`src/rtl/serial_magnitude_comparator.sv`:
```
// Serial MSB-first magnitude comparator: scans DIGIT bits per cycle and
// carries a less/greater/equal cascade from slice to slice. Signed
// operands are compared by inverting the sign bit of the leading slice.
module serial_magnitude_comparator #(
    parameter int unsigned WIDTH      = 8,
    parameter int unsigned DIGIT      = 1,
    parameter bit          EARLY_EXIT = 1'b0
) (
    input  logic             clk,
    input  logic             rst,
    input  logic             start,
    input  logic             signed_mode,
    input  logic [WIDTH-1:0] a,
    input  logic [WIDTH-1:0] b,
    output logic             busy,
    output logic             done,
    output logic             lo,
    output logic             go,
    output logic             eo
);

    localparam int unsigned N     = WIDTH / DIGIT;
    localparam int unsigned IDX_W = $clog2(N + 1);

    localparam logic [IDX_W-1:0] IDX_FIRST = IDX_W'(1);
    localparam logic [IDX_W-1:0] IDX_LAST  = IDX_W'(N);
    localparam logic [DIGIT-1:0] TOP_MASK  = DIGIT'(1) << (DIGIT - 1);

    typedef enum logic [1:0] {
        S_IDLE = 2'd0,
        S_RUN  = 2'd1,
        S_DONE = 2'd2
    } state_t;

    state_t           state;
    logic [WIDTH-1:0] a_q;
    logic [WIDTH-1:0] b_q;
    logic             sgn_q;
    logic [IDX_W-1:0] idx_q;
    logic             casc_l;
    logic             casc_g;
    logic             casc_e;

    logic [DIGIT-1:0] slice_a_c;
    logic [DIGIT-1:0] slice_b_c;
    logic             nxt_l_c;
    logic             nxt_g_c;
    logic             nxt_e_c;
    logic             run_last_c;

    // Current slice compare and cascade update; the operand copies shift
    // left each cycle so the active slice is always the top DIGIT bits.
    always_comb begin
        slice_a_c = a_q[WIDTH-1 -: DIGIT];
        slice_b_c = b_q[WIDTH-1 -: DIGIT];
        if (sgn_q && (idx_q == IDX_FIRST)) begin
            slice_a_c = slice_a_c ^ TOP_MASK;
            slice_b_c = slice_b_c ^ TOP_MASK;
        end

        nxt_l_c = casc_l;
        nxt_g_c = casc_g;
        nxt_e_c = casc_e;
        if (casc_e) begin
            if (slice_a_c > slice_b_c) begin
                nxt_g_c = 1'b1;
                nxt_e_c = 1'b0;
            end else if (slice_a_c < slice_b_c) begin
                nxt_l_c = 1'b1;
                nxt_e_c = 1'b0;
            end
        end

        run_last_c = (idx_q == IDX_LAST) || (EARLY_EXIT && !nxt_e_c);
    end

    // Control FSM, operand/cascade registers and registered verdict outputs.
    always_ff @(posedge clk) begin
        if (rst) begin
            state  <= S_IDLE;
            a_q    <= '0;
            b_q    <= '0;
            sgn_q  <= 1'b0;
            idx_q  <= '0;
            casc_l <= 1'b0;
            casc_g <= 1'b0;
            casc_e <= 1'b0;
            busy   <= 1'b0;
            done   <= 1'b0;
            lo     <= 1'b0;
            go     <= 1'b0;
            eo     <= 1'b0;
        end else begin
            done <= 1'b0;
            case (state)
                S_IDLE: begin
                    if (start) begin
                        a_q    <= a;
                        b_q    <= b;
                        sgn_q  <= signed_mode;
                        idx_q  <= IDX_FIRST;
                        casc_l <= 1'b0;
                        casc_g <= 1'b0;
                        casc_e <= 1'b1;
                        busy   <= 1'b1;
                        state  <= S_RUN;
                    end
                end
                S_RUN: begin
                    casc_l <= nxt_l_c;
                    casc_g <= nxt_g_c;
                    casc_e <= nxt_e_c;
                    a_q    <= a_q << DIGIT;
                    b_q    <= b_q << DIGIT;
                    if (run_last_c) begin
                        lo    <= nxt_l_c;
                        go    <= nxt_g_c;
                        eo    <= nxt_e_c;
                        done  <= 1'b1;
                        state <= S_DONE;
                    end else begin
                        idx_q <= idx_q + IDX_W'(1);
                    end
                end
                S_DONE: begin
                    busy  <= 1'b0;
                    state <= S_IDLE;
                end
                default: begin
                    busy  <= 1'b0;
                    state <= S_IDLE;
                end
            endcase
        end
    end

endmodule

```
`config.mk`:
```
export PLATFORM = ihp-sg13g2
export DESIGN_NAME = serial_magnitude_comparator
export DESIGN_NICKNAME = d
export VERILOG_FILES = /design/src/rtl/serial_magnitude_comparator.sv
export SDC_FILE = /design/constraint.sdc
export NUM_CORES = 1
export LEC_CHECK = 0
export ABC_CLOCK_PERIOD_IN_PS = 2700
export BUFFER_PORTS_ARGS = -buffer_cell sg13g2_buf_2
export CAP_MARGIN = 10
export CORE_UTILIZATION = 60
export DETAILED_ROUTE_END_ITERATION = 6
export PLACE_DENSITY = 0.91
export SYNTH_ARGS = -nofsm -noshare
export SYNTH_HDL_FRONTEND = slang
export SYNTH_SLANG_ARGS = --single-unit
```
`constraint.sdc`:
```
create_clock -name clk -period 2.7 [get_ports clk]
set_clock_uncertainty 0.15 [all_clocks]
set_input_delay 0.54 -clock clk [delete_from_list [all_inputs] [get_ports clk]]
set_output_delay 0.54 -clock clk [all_outputs]
set_load 0.01 [all_outputs]
```
`ihp-sg13g2_excerpts/config.mk`:
```
# Excerpt of ihp-sg13g2/config.mk
# A value set with ?= is a default, which the design's own settings replace.
export DONT_USE_CELLS += \
sg13g2_lgcp_1 \
sg13g2_sighold \
sg13g2_slgcp_1 \
sg13g2_dfrbp_2
export IO_PLACER_V ?= Metal2
export IO_PLACER_H ?= Metal3
export CORE_MARGIN ?= 17.5
export PLACE_DENSITY ?= 0.65
export MIN_ROUTING_LAYER    ?= Metal2
export MAX_ROUTING_LAYER    ?= Metal5
```
`ihp-sg13g2_excerpts/tech.lef`:
```
# Excerpt of ihp-sg13g2/lef/sg13g2_tech.lef
LAYER Metal2
  TYPE ROUTING ;
  DIRECTION VERTICAL ;
  PITCH 0.48 ;
  WIDTH 0.20 ;
END Metal2
LAYER Metal3
  TYPE ROUTING ;
  DIRECTION HORIZONTAL ;
  PITCH 0.42 ;
  WIDTH 0.20 ;
END Metal3
LAYER Metal4
  TYPE ROUTING ;
  DIRECTION VERTICAL ;
  PITCH 0.48 ;
  WIDTH 0.20 ;
END Metal4
LAYER Metal5
  TYPE ROUTING ;
  DIRECTION HORIZONTAL ;
  PITCH 0.42 ;
  WIDTH 0.20 ;
END Metal5
# Excerpt of ihp-sg13g2/lef/sg13g2_stdcell.lef
SITE CoreSite
  CLASS CORE ;
  SIZE 0.48 BY 3.78 ;
END CoreSite
```
`ihp-sg13g2_excerpts/setRC.tcl`:
```
# Excerpt of ihp-sg13g2/setRC.tcl
# Resistance in kohm and capacitance in pF, per um of wire. Final timing uses extracted values instead.
set_layer_rc -layer Metal2 -resistance 2.53519E-03 -capacitance 1.69121E-04
set_layer_rc -layer Metal3 -resistance 1.54329E-03 -capacitance 1.82832E-04
set_layer_rc -layer Metal4 -resistance 6.31424E-04 -capacitance 1.66454E-04
set_layer_rc -layer Metal5 -resistance 6.84051E-04 -capacitance 8.57431E-05
set_wire_rc -signal -resistance 2.07259E-03 -capacitance 1.73072E-04
set_wire_rc -clock -resistance 2.48603E-03 -capacitance 1.44812E-04
```
`ihp-sg13g2_excerpts/cells.lib`:
```
/* An excerpt, not the whole library; the values are those that the flow read. It holds, for a
   selection of cell families, the type with the most instances after synthesis (run 1). It also
   covers part of the worst setup path after synthesis (run 1). Delay tables are given for some arcs
   of that path. Further tables are examples, with their first few index points only. Everything
   else is left out. */
/* ihp-sg13g2/lib/sg13g2_stdcell_typ_1p20V_25C.lib */
library (sg13g2_stdcell_typ_1p20V_25C) {
  delay_model : table_lookup;
  capacitive_load_unit (1,pf);
  leakage_power_unit : "1pW";
  time_unit : "1ns";
  voltage_unit : "1V";
  nom_temperature : 25;
  nom_voltage : 1.2;
  operating_conditions (sg13g2_stdcell_typ_1p20V_25C) {
    process : 1;
    temperature : 25;
    voltage : 1.2;
  }
  power_lut_template (POWER_7x7ds1) {
    variable_1 : input_transition_time;
    variable_2 : total_output_net_capacitance;
  }
  lu_table_template (TIMING_DELAY_7x7ds1) {
    variable_1 : input_net_transition;
    variable_2 : total_output_net_capacitance;
  }
  power_lut_template (passive_POWER_7x1ds1) {
    variable_1 : input_transition_time;
  }
  cell (sg13g2_a221oi_1) {
    area : 14.5152;
    cell_leakage_power : 157.856;
    pin (Y) {
      direction : "output";
      function : "!((A1*A2)+(B1*B2)+C1)";
      max_capacitance : 0.3;
    }
    pin (A1) {
      direction : "input";
      capacitance : 0.00296655;
    }
    pin (A2) {
      direction : "input";
      capacitance : 0.00300247;
    }
    pin (B1) {
      direction : "input";
      capacitance : 0.00292453;
    }
    pin (B2) {
      direction : "input";
      capacitance : 0.00302059;
    }
    pin (C1) {
      direction : "input";
      capacitance : 0.0028559;
    }
  }
  cell (sg13g2_buf_4) {
    area : 14.5152;
    pin (X) {
      direction : "output";
      function : "A";
      max_capacitance : 1.2;
      timing () {
        related_pin : "A";
        timing_sense : positive_unate;
        timing_type : combinational;
        cell_rise (TIMING_DELAY_7x7ds1) {
          index_1 ("0.0186, 0.0966, 0.174, 0.3294, 0.6408, 1.263, 2.5074");
          index_2 ("0.001, 0.0936, 0.156, 0.2592, 0.432, 0.72, 1.2");
          values ( \
            "0.0708627, 0.146472, 0.190494, 0.262318, 0.382614, 0.582578, 0.915767", \
            "0.112562, 0.189354, 0.233147, 0.305124, 0.425221, 0.625319, 0.958699", \
            "0.142069, 0.221334, 0.264958, 0.336668, 0.456993, 0.657009, 0.989728", \
            "0.186016, 0.270647, 0.313167, 0.384914, 0.504516, 0.704125, 1.03711", \
            "0.250398, 0.343617, 0.387176, 0.458528, 0.576566, 0.774763, 1.10751", \
            "0.343592, 0.452729, 0.497676, 0.567669, 0.685707, 0.882699, 1.21466", \
            "0.476174, 0.609273, 0.659483, 0.731131, 0.84833, 1.04444, 1.3752" \
          );
        }
      }
    }
    pin (A) {
      direction : "input";
      capacitance : 0.00370215;
    }
  }
  cell (sg13g2_dfrbpq_1) {
    area : 48.9888;
    cell_leakage_power : 510.516;
    pin (Q) {
      direction : "output";
      function : "IQ";
      max_capacitance : 0.3;
    }
    pin (CLK) {
      direction : "input";
      capacitance : 0.00276968;
      internal_power () {
        rise_power (passive_POWER_7x1ds1) {
          index_1 ("0.0186, 0.0966, 0.174");
          values ( \
            "0.0110468, 0.0106605, 0.0106869" \
          );
        }
      }
    }
    pin (D) {
      direction : "input";
      capacitance : 0.00141962;
    }
    pin (RESET_B) {
      direction : "input";
      capacitance : 0.00508666;
    }
    ff (IQ,IQN) {
      clear : "RESET_B'";
      clocked_on : "CLK";
      next_state : "D";
    }
  }
  cell (sg13g2_nor2_1) {
    area : 7.2576;
    cell_leakage_power : 82.9235;
    pin (Y) {
      direction : "output";
      function : "!(A+B)";
      max_capacitance : 0.3;
      internal_power () {
        related_pin : "B";
        rise_power (POWER_7x7ds1) {
          index_1 ("0.0186, 0.0966, 0.174");
          index_2 ("0.001, 0.0234");
          values ( \
            "0.00214703, 0.00254861", \
            "0.00206685, 0.00230515", \
            "0.00221496, 0.00228389" \
          );
        }
      }
    }
    pin (A) {
      direction : "input";
      capacitance : 0.00304068;
    }
    pin (B) {
      direction : "input";
      capacitance : 0.00291906;
    }
  }
  cell (sg13g2_o21ai_1) {
    area : 9.072;
    pin (Y) {
      direction : "output";
      function : "!((A1+A2)*B1)";
      max_capacitance : 0.3;
      timing () {
        related_pin : "A2";
        timing_sense : negative_unate;
        timing_type : combinational;
        cell_rise (TIMING_DELAY_7x7ds1) {
          index_1 ("0.0186, 0.0966, 0.174, 0.3294, 0.6408, 1.263, 2.5074");
          index_2 ("0.001, 0.0234, 0.039, 0.0648, 0.108, 0.18, 0.3");
          values ( \
            "0.0584838, 0.216364, 0.323736, 0.501108, 0.797254, 1.29094, 2.11355", \
            "0.0878974, 0.251992, 0.359716, 0.537206, 0.834034, 1.32767, 2.1505", \
            "0.108542, 0.286795, 0.394957, 0.572486, 0.869307, 1.3633, 2.186", \
            "0.138326, 0.351492, 0.466028, 0.646014, 0.942668, 1.43697, 2.25916", \
            "0.182284, 0.454787, 0.590403, 0.787454, 1.09313, 1.58775, 2.4096", \
            "0.246029, 0.602823, 0.773941, 1.01491, 1.36082, 1.8818, 2.7062", \
            "0.341258, 0.812032, 1.03885, 1.34698, 1.78162, 2.39048, 3.28783" \
          );
        }
      }
    }
    pin (A1) {
      direction : "input";
      capacitance : 0.00337155;
    }
    pin (A2) {
      direction : "input";
      capacitance : 0.0033406;
    }
    pin (B1) {
      direction : "input";
      capacitance : 0.00320963;
    }
  }
}
```
After elaboration in Yosys (flattened, before gate mapping)
Cells that the tools add are included.
{"block": "totals", "register_bits": 31, "input_bits": 20, "out_inout_bits": 5, "word_cells": 62}
{"block": "classes", "n_addsub": 1, "magnitude_cmp": 2, "n_eq_ne": 6, "mux": 27, "n_bitwise": 3, "n_reduce_logical": 10}
{"op": "$pmux 8 s2", "n": 2}
{"op": "$mux 8", "n": 2}
{"op": "$mux 1", "n": 13}
{"op": "$reduce_and 2->1", "n": 5}
{"op": "$mux 4", "n": 2}
{"op": "$pmux 1 s2", "n": 4}
{"op": "$pmux 4 s2", "n": 1}
{"op": "$ne 2x2->1 const B", "n": 3}
{"op": "$add 4x1->4 const B", "n": 1}
{"op": "$eq 4x1->1 const B", "n": 1}
{"op": "$eq 4x4->1 const B", "n": 1}
{"op": "$mux 2", "n": 2}
{"op": "$pmux 2 s2", "n": 1}
{"op": "$not 1->1", "n": 3}
{"op": "$reduce_and 3->1", "n": 1}
{"op": "$eq 2x1->1 const B", "n": 1}
{"op": "$logic_not 2->1", "n": 1}
{"op": "$reduce_bool 2->1", "n": 1}
{"op": "$reduce_or 2->1", "n": 1}
{"op": "$gt 1x1->1", "n": 1}
{"op": "$logic_and 1x1->1", "n": 1}
{"op": "$lt 1x1->1", "n": 1}

Depth between registers and ports, before layout
Gate-level depths: netlist (run 1).
{"block": "depth", "ltp_word": 8, "mapped_depth": 6, "mapped_depth_nobuf": 4}

Worst setup path before layout (run 1)
Ideal clock, no wire load.
{"block": "synth_path", "kind": "input -> register", "from": "input port start", "to": "register b_q[0]", "setup_ns": 0.122, "arrival_time_ns": 0.929, "t_required_ns": 2.428, "slack_ns": 1.499, "cell_stages": 4, "n_path_buf": 1, "cell_sequence": "o21ai_1 -> buf_4 -> a22oi_1 -> nor2_1"}
{"block": "synth_between", "elab_chain_cells": 2}
{"item": "from (decl)", "line": "11", "source": "input logic start,"}
{"item": "$ne 2x2->1 (no line)"}
{"item": "$reduce_and 2->1 (no line)"}
{"item": "to (signal assigned)", "line": "114", "source": "b_q <= b_q << DIGIT;"}
{"item": "to (decl)", "line": "37", "source": "logic [WIDTH-1:0] b_q;"}
No other way between the ends.
A chain may end at the register's enable or synchronous reset.

Final worst setup path (run 1)
{"block": "layout_path", "from": "register state[0]", "to": "register eo"}
{"block": "layout_between", "elab_chain_cells": 2}
{"item": "from (decl)", "line": "35", "source": "state_t state;"}
{"item": "from (signal assigned)", "line": "80", "source": "state <= S_IDLE;"}
{"item": "from (signal assigned)", "line": "106", "source": "state <= S_RUN;"}
{"item": "from (signal assigned)", "line": "120", "source": "state <= S_DONE;"}
{"item": "$eq 2x1->1", "line": "95", "source": "case (state)"}
{"item": "$reduce_and 2->1 (no line)"}
{"item": "to (signal assigned)", "line": "118", "source": "eo <= nxt_e_c;"}
{"item": "to (decl)", "line": "19", "source": "output logic eo"}
No other way between the ends.

Use of the excerpt's cells after synthesis (run 1)
{"lib_cell": "nor2_1", "n": 34, "total_area_um2": 246.8}
{"lib_cell": "dfrbpq_1", "n": 31, "total_area_um2": 1518.7}
{"lib_cell": "a221oi_1", "n": 11, "total_area_um2": 159.7}
{"lib_cell": "o21ai_1", "n": 3, "total_area_um2": 27.2}
{"lib_cell": "buf_4", "n": 2, "total_area_um2": 29.0}
{"lib_cell": "types not in the excerpt (25)", "n": 85, "total_area_um2": 954.3}
{"lib_cell": "all cells", "n": 166, "total_area_um2": 2935.6}

Cell delays on the worst setup path before layout (run 1)
Ideal clock, no wire load.
{"block": "synth_launch", "kind": "input -> register", "input_arrival_ns": 0.5400}
{"lib_cell": "o21ai_1", "arc": "A2 to Y", "edge_in_out": "fall to rise", "in_slew_ns": 0.0000, "output_load_pF": 0.0105, "cell_delay_ns": 0.1176}
{"lib_cell": "buf_4", "arc": "A to X", "edge_in_out": "rise to rise", "in_slew_ns": 0.1406, "output_load_pF": 0.0303, "cell_delay_ns": 0.1540}
{"lib_cell": "a22oi_1", "arc": "A2 to Y", "edge_in_out": "rise to fall", "in_slew_ns": 0.0516, "output_load_pF": 0.0028, "cell_delay_ns": 0.0692}
{"lib_cell": "nor2_1", "arc": "B to Y", "edge_in_out": "fall to rise", "in_slew_ns": 0.0520, "output_load_pF": 0.0014, "cell_delay_ns": 0.0478}
{"block": "synth_path_end", "arrival_time_ns": 0.9286, "t_required_ns": 2.4276, "slack_ns": 1.4990}

==> metrics.md, run 1 <==
| Metric | Value |
|---|---|
| Number of pins with negative max-slew slack in the final report | `0` |
| GRT Resource Usage Total | `6.85%` |
| Core footprint | `0.00474 mm^2` |
| Hold Path End | `eo` |
| Cell count of the worst reg-to-reg path | `4` |
| Portion of total power attributed to combinational logic | `8.1%` |
| Hold/Removal Path Class | `register to register` |
| Clock slew seen by the registers of the worst setup and hold paths | `0.04 ns` |
| Total number of tap cells | `0` |
| Hold-fix buffers, CTS | `0` |
| Crit Path Category | `register to register` |
| Global-route wire length before repair | `8000 um` |
| Mean Syn Cell Area | `17.7 um^2` |
| Post CTS Setup Buffer Count | `0` |
| Io pins | `25` |
| Critical path arrival | `1.30 ns` |
| Width of the chip | `105 um` |
| Longest individual stage delay on the worst path | `0.38 ns` |
| Largest driver fanout on the critical path | `8` |
| Number of nets with antenna violations after detailed routing | `0` |
| Number of antenna violations at the first check in global routing | `0` |
| Yosys synthesis warning count | `1` |
| Number of max-fanout violations in the final report | `0` |
| Routed via count | `1303` |
| Max-capacitance violation count | `0` |
| IR Drop Worst-Case VDD | `7650 uV` |
| Combined area of all synthesized cells | `0.00294 mm^2` |
| Sequential Power Share | `68.3%` |
| Slew Limit Headroom | `83.4%` |
| Count of antenna diodes in the layout | `0` |
| CP Depth | `4` |
| Pin count of the biggest net entering global routing | `9` |
| Via count of the first global-routing pass | `1342` |
| Worst Setup End Kind | `register` |
| Maximum clock path buffer count | `2` |
| Resized cells post-CTS | `0` |
| Worst path slowest cell | `nand4_1` |
| Register-to-register setup slack | `1.35 ns` |
| Synthesis-stage register bit count | `31` |
| Grt peak-use layer | `Metal2` |
| Final nets | `251` |
| Largest delay share family, worst path | `simple AND/OR/NAND/NOR gates` |
| Number of distinct library cell variants in the gate-level netlist after synthesis | `30` |
| Final critical path time including I/O delays and setup | `1.35 ns` |
| Most area-consuming cells after synthesis | `dfrbpq_1, nor2_1, mux2_1, a221oi_1, nor3_1` |
| Clock Sinks | `31` |
| Timing-limited maximum frequency | `0.739 GHz` |
| Placed wire-length estimate | `3710 um` |
| Run status | `complete, no violations` |
| Height of the die | `105 um` |
| Number of buffers inserted during clock tree synthesis | `9` |
| Setup Viol. Count Final | `0` |
| Final worst setup slack | `1.35 ns` |
| Total Neg Setup Slack | `0 ns` |
| Slew at the pin with the worst max-slew slack | `0.417 ns` |
| Remaining global-route overflow | `0` |
| Net switching power | `0.160 mW` |
| Ordered list of cells on the worst path | `nor2b_2 -> nand4_1 -> or2_1 -> a21oi_2` |
| Internal Power | `0.808 mW` |
| Most used flip-flop cell after synthesis | `dfrbpq_1` |
| Layout Area Growth over Synthesis | `16.6%` |
| Cell count after synthesis | `166` |
| Fraction of the yosys area taken by sequential cells | `51.7%` |
| Number of hold-slack violations in the final timing report | `0` |
| Power density relative to cell area | `283 mW/mm^2` |
| Depth of the worst hold-timing path | `2` |
| Static Leak | `94.4 nW` |
| Insertion delay to the later sink of the worst-skew pair | `0.22 ns` |
| Final weighted congestion of routability-driven global placement | `0.475` |
| Root buf cell | `buf_4` |
| Final cycle utilization of the critical path | `50.1%` |
| Share of final-layout standard cells stronger than drive strength 1 | `17.8%` |
| Fraction of post-synthesis cell area in the top cell type by area | `51.7%` |
| Number of port buffers | `24` |
| Fraction of Metal2 tracks used by global routing | `17.9%` |
| Routed via count divided by cell count | `5.67` |
| Required time of the critical path | `2.65 ns` |
| Die Footprint | `0.0110 mm^2` |
| Pre-antenna DRT Iters | `4` |
| Worst R2R Start | `state[0]` |
| Sw Ratio | `16.5%` |
| Number of placement rows | `18` |
| Effective utilization at floorplan | `62.0%` |
| Final wirelength | `4810 um` |
| Clock group share of total power | `23.6%` |
| Drt first-iter violations | `49` |
| GR Util Metal3 | `10.5%` |
| Count of buffer and inverter cells on the critical path | `0` |
| Wire length per cell after detailed routing | `20.9 um` |
| TritonCTS clock tree | `built` |
| Max H-tree Level | `3` |
| HP Start | `eo` |
| Pre-CTS WS | `1.17 ns` |
| Launching element type of the critical path | `register` |
| Metal4 global-route usage | `0%` |
| Setup repair after global routing missed its margin | `false` |
| # DRC | `0` |
| Area leader, netlist | `dfrbpq_1` |
| Capture instance of the worst register-to-register path | `eo` |
synth_stat cells (2+ instances only):
cell type,instances
nor2_2,2
mux2_1,10
nand2_1,8
and2_1,6
a22oi_1,2
nand2b_1,2
a21oi_1,5
dfrbpq_1,31
nand3b_1,2
inv_1,7
nor3_1,17
nand4_1,2
xnor2_1,2
buf_4,2
a221oi_1,11
o21ai_1,3
nor2b_2,2
buf_1,5
buf_8,2
nor2_1,34
and4_1,2
area by class of cell:
| class | count | area (um^2) |
|---|---|---|
| tie | 31 | 225 |
| inverter | 8 | 49.0 |
| timing repair buffer | 34 | 290 |
| sequential | 31 | 1520 |
| multi-input combinational | 116 | 1200 |
| clock buffer | 9 | 131 |
| clock inverter | 1 | 5.44 |
| fill | 239 | 1310 |
logic make-up (layout without fill, tap and decap cells):
kind of cell,Yosys count,count (layout),share of synthesized area [%]
DFF,31,31,51.7
muxes,10,10,6.18
buffers and inverters,18,52,7.05
xor gates and xnor gates,2,2,0.989
and+or+nand+nor,81,81,24.2
other,1,31,0.247
AOI/OAI and AO/OA,23,23,9.58
tightest hold or removal path: stages, from the launching register on:
cell      delay (ns)
dfrbpq_1        0.18
nand2_1         0.05
a21oi_2         0.05
state kept, by name, summed over array words and instances, names as in the netlist:
name    cells
a_q         8
b_q         8
idx_q       4
state       2
busy        1
casc_e      1
casc_g      1
casc_l      1
done        1
eo          1
go          1
lo          1
sgn_q       1
worst max-delay path by stage:
stage,from,end,slack (ns)
3_5_place_dp,start,idx_q[1],1.17
2_1_floorplan,start,b_q[0],1.50
6_report,state[0],eo,1.35
3_3_place_gp,start,idx_q[1],1.19
5_1_grt,state[0],lo,1.27
4_1_cts,state[0],go,1.35
routing by layer:
metal	part of all wire [%]	wire length, um
Metal5	0	0
Metal3	42	2040
Metal4	5.4	261
Metal2	52	2510
per-stage QoR:
step                util (%)  hold WS [ns]  cell area (um^2)  power [mW]  std cells
floorplan                  -         0.126              3150       0.723        196
global placement        69.4         0.139              3290       0.742        220
detailed placement      69.4         0.140              3290       0.745        220
CTS                     72.3         0.151              3420       0.973        230
global route            72.3         0.168              3420        1.01        230
finish                  72.3         0.150              3420       0.969        230
power by group through the flow:
stage / registers, mW / clock network (mW) / logic, mW
3_5_place_dp: 0.668 / 0 / 0.0769
2_1_floorplan: 0.664 / 0 / 0.0592
6_report: 0.662 / 0.229 / 0.0781
3_3_place_gp: 0.667 / 0 / 0.0751
5_1_grt: 0.664 / 0.255 / 0.0873
4_1_cts: 0.662 / 0.233 / 0.0776
cell usage in the layout, fill, tap and decap left out, types with 2 or more instances in the layout:
cell,n
nor2_1,34
dfrbpq_1,31
tiehi,31
buf_2,24
nor3_1,17
a221oi_1,11
mux2_1,10
buf_1,10
buf_4,9
inv_1,8
nand2_1,8
and2_1,6
a21oi_1,5
o21ai_1,3
nand2b_1,2
nor2b_2,2
nor2_2,2
a22oi_1,2
nand4_1,2
xnor2_1,2
nand3b_1,2
and4_1,2
No activity file was read; power rests on OpenSTA's default activity.
==> inputs of run 2 (changes only) <==
Settings changed: ABC_AREA from default to 1, ABC_CLOCK_PERIOD_IN_PS 2700 to 1100, CORE_UTILIZATION 60 to 51, PLACE_DENSITY 0.91 to 0.83.
Clock period 2.7 ns to 1.1 ns, I/O delays scaled along.
==> run 2 against run 1 <==
  * The run now ends with setup timing unresolved
  * Design area rose by 9.0%
  * First-iteration DRC count rose by 130%
  * Synthesized area fell by 4.8%
  * Clock-buffer cell count did not move
  * Total power rose to 2.5 times the previous value
  * Critical path depth rose by 5
  * Die area rose by 7.9%
  * Combinational power rose to 3.2 times the previous value
  * Clock power rose by 140%
  * Sequential power rose by 150%
  * Non-clock buffer count rose by 28
  * Sequential share of layout area fell by 3.5 points
  * Critical endpoint is now idx_q[1]
  * Largest cell class unchanged
  * Highest routed layer unchanged
==> metrics.md, run 2 <==
| Metric | Value |
|---|---|
| Run status | `complete, but fails checks (was complete, no violations)` |
| Violations in the final reports | `setup timing` |
| Final weighted congestion of routability-driven global placement | `0.490 (was 0.475)` |
| Wire length on Metal3 | `1900 um (was 2040 um)` |
| Slew at the pin with the worst max-slew slack | `0.165 ns (was 0.417 ns)` |
| Number of buffers inserted during clock tree synthesis | `9 (unchanged)` |
| HP Start | `a[0] (was eo)` |
| IR Drop Worst-Case VDD | `9710 uV (was 7650 uV)` |
| Final critical path time including I/O delays and setup | `1.12 ns (was 1.35 ns)` |
| Setup Viol. Count Final | `2 (was 0)` |
| Pre-CTS WS | `-0.0513 ns (was 1.17 ns)` |
| Number of nets with antenna violations after detailed routing | `0 (unchanged)` |
| Most frequent cells in the layout | `buf_2, tiehi, dfrbpq_1 (was nor2_1, dfrbpq_1, tiehi)` |
| Height of the die | `109 um (was 105 um)` |
| Number of hold-slack violations in the final timing report | `0 (unchanged)` |
| Number of pins with negative max-slew slack in the final report | `0 (unchanged)` |
| Launching element type of the critical path | `register (unchanged)` |
| Cell count of the worst reg-to-reg path | `9 (was 4)` |
| Width of the chip | `109 um (was 105 um)` |
| Core footprint | `0.00527 mm^2 (was 0.00474 mm^2)` |
| Power consumption | `2.43 mW (was 0.969 mW)` |
| Standard cell area after detailed placement | `0.00338 mm^2 (was 0.00329 mm^2)` |
| DR WL Metal4 | `264 um (was 261 um)` |
| Count of antenna diodes in the layout | `0 (unchanged)` |
| TritonCTS clock tree | `built (unchanged)` |
| Power density relative to cell area | `653 mW/mm^2 (was 283 mW/mm^2)` |
| Share of final-layout standard cells stronger than drive strength 1 | `26.7% (was 17.8%)` |
| Number of port buffers | `24 (unchanged)` |
| Die Footprint | `0.0119 mm^2 (was 0.0110 mm^2)` |
| Max H-tree Level | `3 (unchanged)` |
| Static Leak | `122 nW (was 94.4 nW)` |
| Drt first-iter violations | `113 (was 49)` |
| GRT Resource Usage Total | `6.22% (was 6.85%)` |
| Leading cell type in the layout, fill and taps excluded | `buf_2 (was nor2_1)` |
| Maximum clock path buffer count | `2 (unchanged)` |
| Final Instance Count excl. Fillers | `273 (was 230)` |
| Number of placement rows | `19 (was 18)` |
| Synthesis-stage register bit count | `31 (unchanged)` |
| Largest delay share family, worst path | `simple AND/OR/NAND/NOR gates (unchanged)` |
| Longest individual stage delay on the worst path | `0.18 ns (was 0.38 ns)` |
| Hold-fix buffers, CTS | `0 (unchanged)` |
| Final nets | `294 (was 251)` |
| Clock Sinks | `31 (unchanged)` |
| Final worst setup slack | `-0.0195 ns (was 1.35 ns)` |
| Routed via count | `1446 (was 1303)` |
| Yosys synthesis warning count | `1 (unchanged)` |
| Number of distinct library cell variants in the gate-level netlist after synthesis | `22 (was 30)` |
| Hold Worst Slack | `0.0557 ns (was 0.150 ns)` |
| Hold/Removal Path Class | `primary input to register (was register to register)` |
| Worst Setup End Kind | `register (unchanged)` |
| Fraction of post-synthesis cell area in the top cell type by area | `54.3% (was 51.7%)` |
| Pre-antenna DRT Iters | `4 (unchanged)` |
| Worst path slowest cell | `dfrbpq_1 (was nand4_1)` |
| Post-route design area | `0.00373 mm^2 (was 0.00342 mm^2)` |
| Cell count after synthesis | `179 (was 166)` |
| Wire length per cell after detailed routing | `19.5 um (was 20.9 um)` |
| Mean Syn Cell Area | `15.6 um^2 (was 17.7 um^2)` |
| Capture instance of the worst register-to-register path | `idx_q[1] (was eo)` |
| Required time of the critical path | `1.04 ns (was 2.65 ns)` |
| Number of antenna violations at the first check in global routing | `0 (unchanged)` |
| Insertion delay to the later sink of the worst-skew pair | `0.21 ns (was 0.22 ns)` |
| Most area-consuming cells after synthesis | `dfrbpq_1, nand2_1, a21oi_1, o21ai_1, nor2_1 (was dfrbpq_1, nor2_1, mux2_1, a221oi_1, nor3_1)` |
| Timing-limited maximum frequency | `0.893 GHz (was 0.739 GHz)` |
| Area leader, netlist | `dfrbpq_1 (unchanged)` |
| Number of max-fanout violations in the final report | `0 (unchanged)` |
| Critical path arrival | `1.06 ns (was 1.30 ns)` |
| # DRC | `0 (unchanged)` |
| Io pins | `25 (unchanged)` |
| Pin count of the biggest net entering global routing | `9 (unchanged)` |
| Hold Path End | `a_q[0] (was eo)` |
| Ordered list of cells on the worst path | `inv_2 -> nand2_2 -> buf_1 -> nor2_2 -> nor2_2 -> buf_2 -> inv_4 -> nand2_2 -> a21oi_2 (was nor2b_2 -> nand4_1 -> or2_1 -> a21oi_2)` |
| Count of buffer and inverter cells on the critical path | `4 (was 0)` |
| Most used flip-flop cell after synthesis | `dfrbpq_1 (unchanged)` |
| Register-to-register setup slack | `-0.02 ns (was 1.35 ns)` |
| Setup repair after global routing missed its margin | `true (was false)` |
| Worst R2R Start | `state[1] (was state[0])` |
| Fraction of the yosys area taken by sequential cells | `54.3% (was 51.7%)` |
| Layout Area Growth over Synthesis | `33.4% (was 16.6%)` |
| Crit Path Category | `register to register (unchanged)` |
| Top Registers | `a_q x8, b_q x8, idx_q x4 (unchanged)` |
| Global-route wire length before repair | `8150 um (was 8000 um)` |
| Sum of routed wire segments on Metal2 | `3160 um (was 2510 um)` |
| Largest driver fanout on the critical path | `4 (was 8)` |
| Root buf cell | `buf_4 (unchanged)` |
| Total number of tap cells | `0 (unchanged)` |
| Final cycle utilization of the critical path | `102% (was 50.1%)` |
| Via count of the first global-routing pass | `1398 (was 1342)` |
| Final wirelength | `5330 um (was 4810 um)` |
| Placed wire-length estimate | `3870 um (was 3710 um)` |
| Depth of the worst hold-timing path | `3 (was 2)` |
| Filler Cells Inserted | `232 (was 239)` |
| Routed via count divided by cell count | `5.30 (was 5.67)` |
| Slew Limit Headroom | `93.4% (was 83.4%)` |
| Max-capacitance violation count | `0 (unchanged)` |
| Effective utilization at floorplan | `53.0% (was 62.0%)` |
| Combined area of all synthesized cells | `0.00280 mm^2 (was 0.00294 mm^2)` |
| Remaining global-route overflow | `0 (unchanged)` |
| Placed insts | `250 (was 220)` |
| Clock slew seen by the registers of the worst setup and hold paths | `0.04 ns (about the same)` |
| Dominant cell by count in the synthesized netlist | `dfrbpq_1 (was nor2_1)` |
| Cell types with the highest counts after synthesis | `dfrbpq_1, nand2_1, a21oi_1, o21ai_1, inv_1 (was nor2_1, dfrbpq_1, nor3_1)` |
[run 2: what timing repair did]
item	in CTS	in global routing
pin swaps	1	9
setup buffers	0	13
gates resized for setup	3	31
setup endpoints to repair	3	22
[run 2: metal layers]
layer	vias up	part of all wire, %	track usage (%)
Metal5	-	0	0
Metal4	0	5.0	0.162
Metal3	48	36	8.26
Metal2	621	59	17.8
Metal1	777	-	-
[run 2: cell families (layout without fill, tap and decap cells)]
family          Yosys count  after routing  share of synthesized area, %
simple gates             63             63                          18.2
compound gates           54             54                          19.8
flops                    31             31                          54.3
buf+inv                  28             92                          6.36
xor+xnor                  2              2                          1.04
other cells               1             31                         0.260
[run 2: report_power, final]
part / internal (mW) / total, mW / switching, mW
Clock: 0.301 / 0.558 / 0.257
Combinational: 0.110 / 0.248 / 0.139
Sequential: 1.60 / 1.63 / 0.0267
Total: 2.01 / 2.43 / 0.422
[run 2: stage by stage]
| step | utilization [%] | setup TNS, ns |
|---|---|---|
| final | 70.7 | -0.0214 |
| after global routing | 70.7 | -0.774 |
| after CTS | 66.8 | -0.0104 |
| after detailed placement | 64.1 | -0.380 |
| after global placement | 64.1 | -0.0744 |
| after floorplan | - | 0 |
[run 2: cell type report]
| type | count | area, um^2 | area share, % |
|---|---|---|---|
| Clock buffer | 9 | 131 | 3.50 |
| Sequential cell | 31 | 1530 | 40.9 |
| Timing Repair Buffer | 62 | 573 | 15.4 |
| Inverter | 20 | 134 | 3.60 |
| Multi-Input combinational cell | 119 | 1130 | 30.4 |
| Tie cell | 31 | 225 | 6.03 |
| Clock inverter | 1 | 5.44 | 0.146 |
[run 2: tightest hold or removal path: stages]
cell	delay, ns
buf_2	0.06
a22oi_1	0.07
nor2_1	0.04
[run 2: how the worst max path moves through the flow]
stage | startpoint | to | cells past startpoint
floorplan | start | idx_q[3] | 7
global placement | start | a_q[6] | 7
detailed placement | start | b_q[6] | 7
CTS | idx_q[3] | idx_q[1] | 8
global route | state[1] | idx_q[1] | 9
finish | state[1] | idx_q[1] | 9
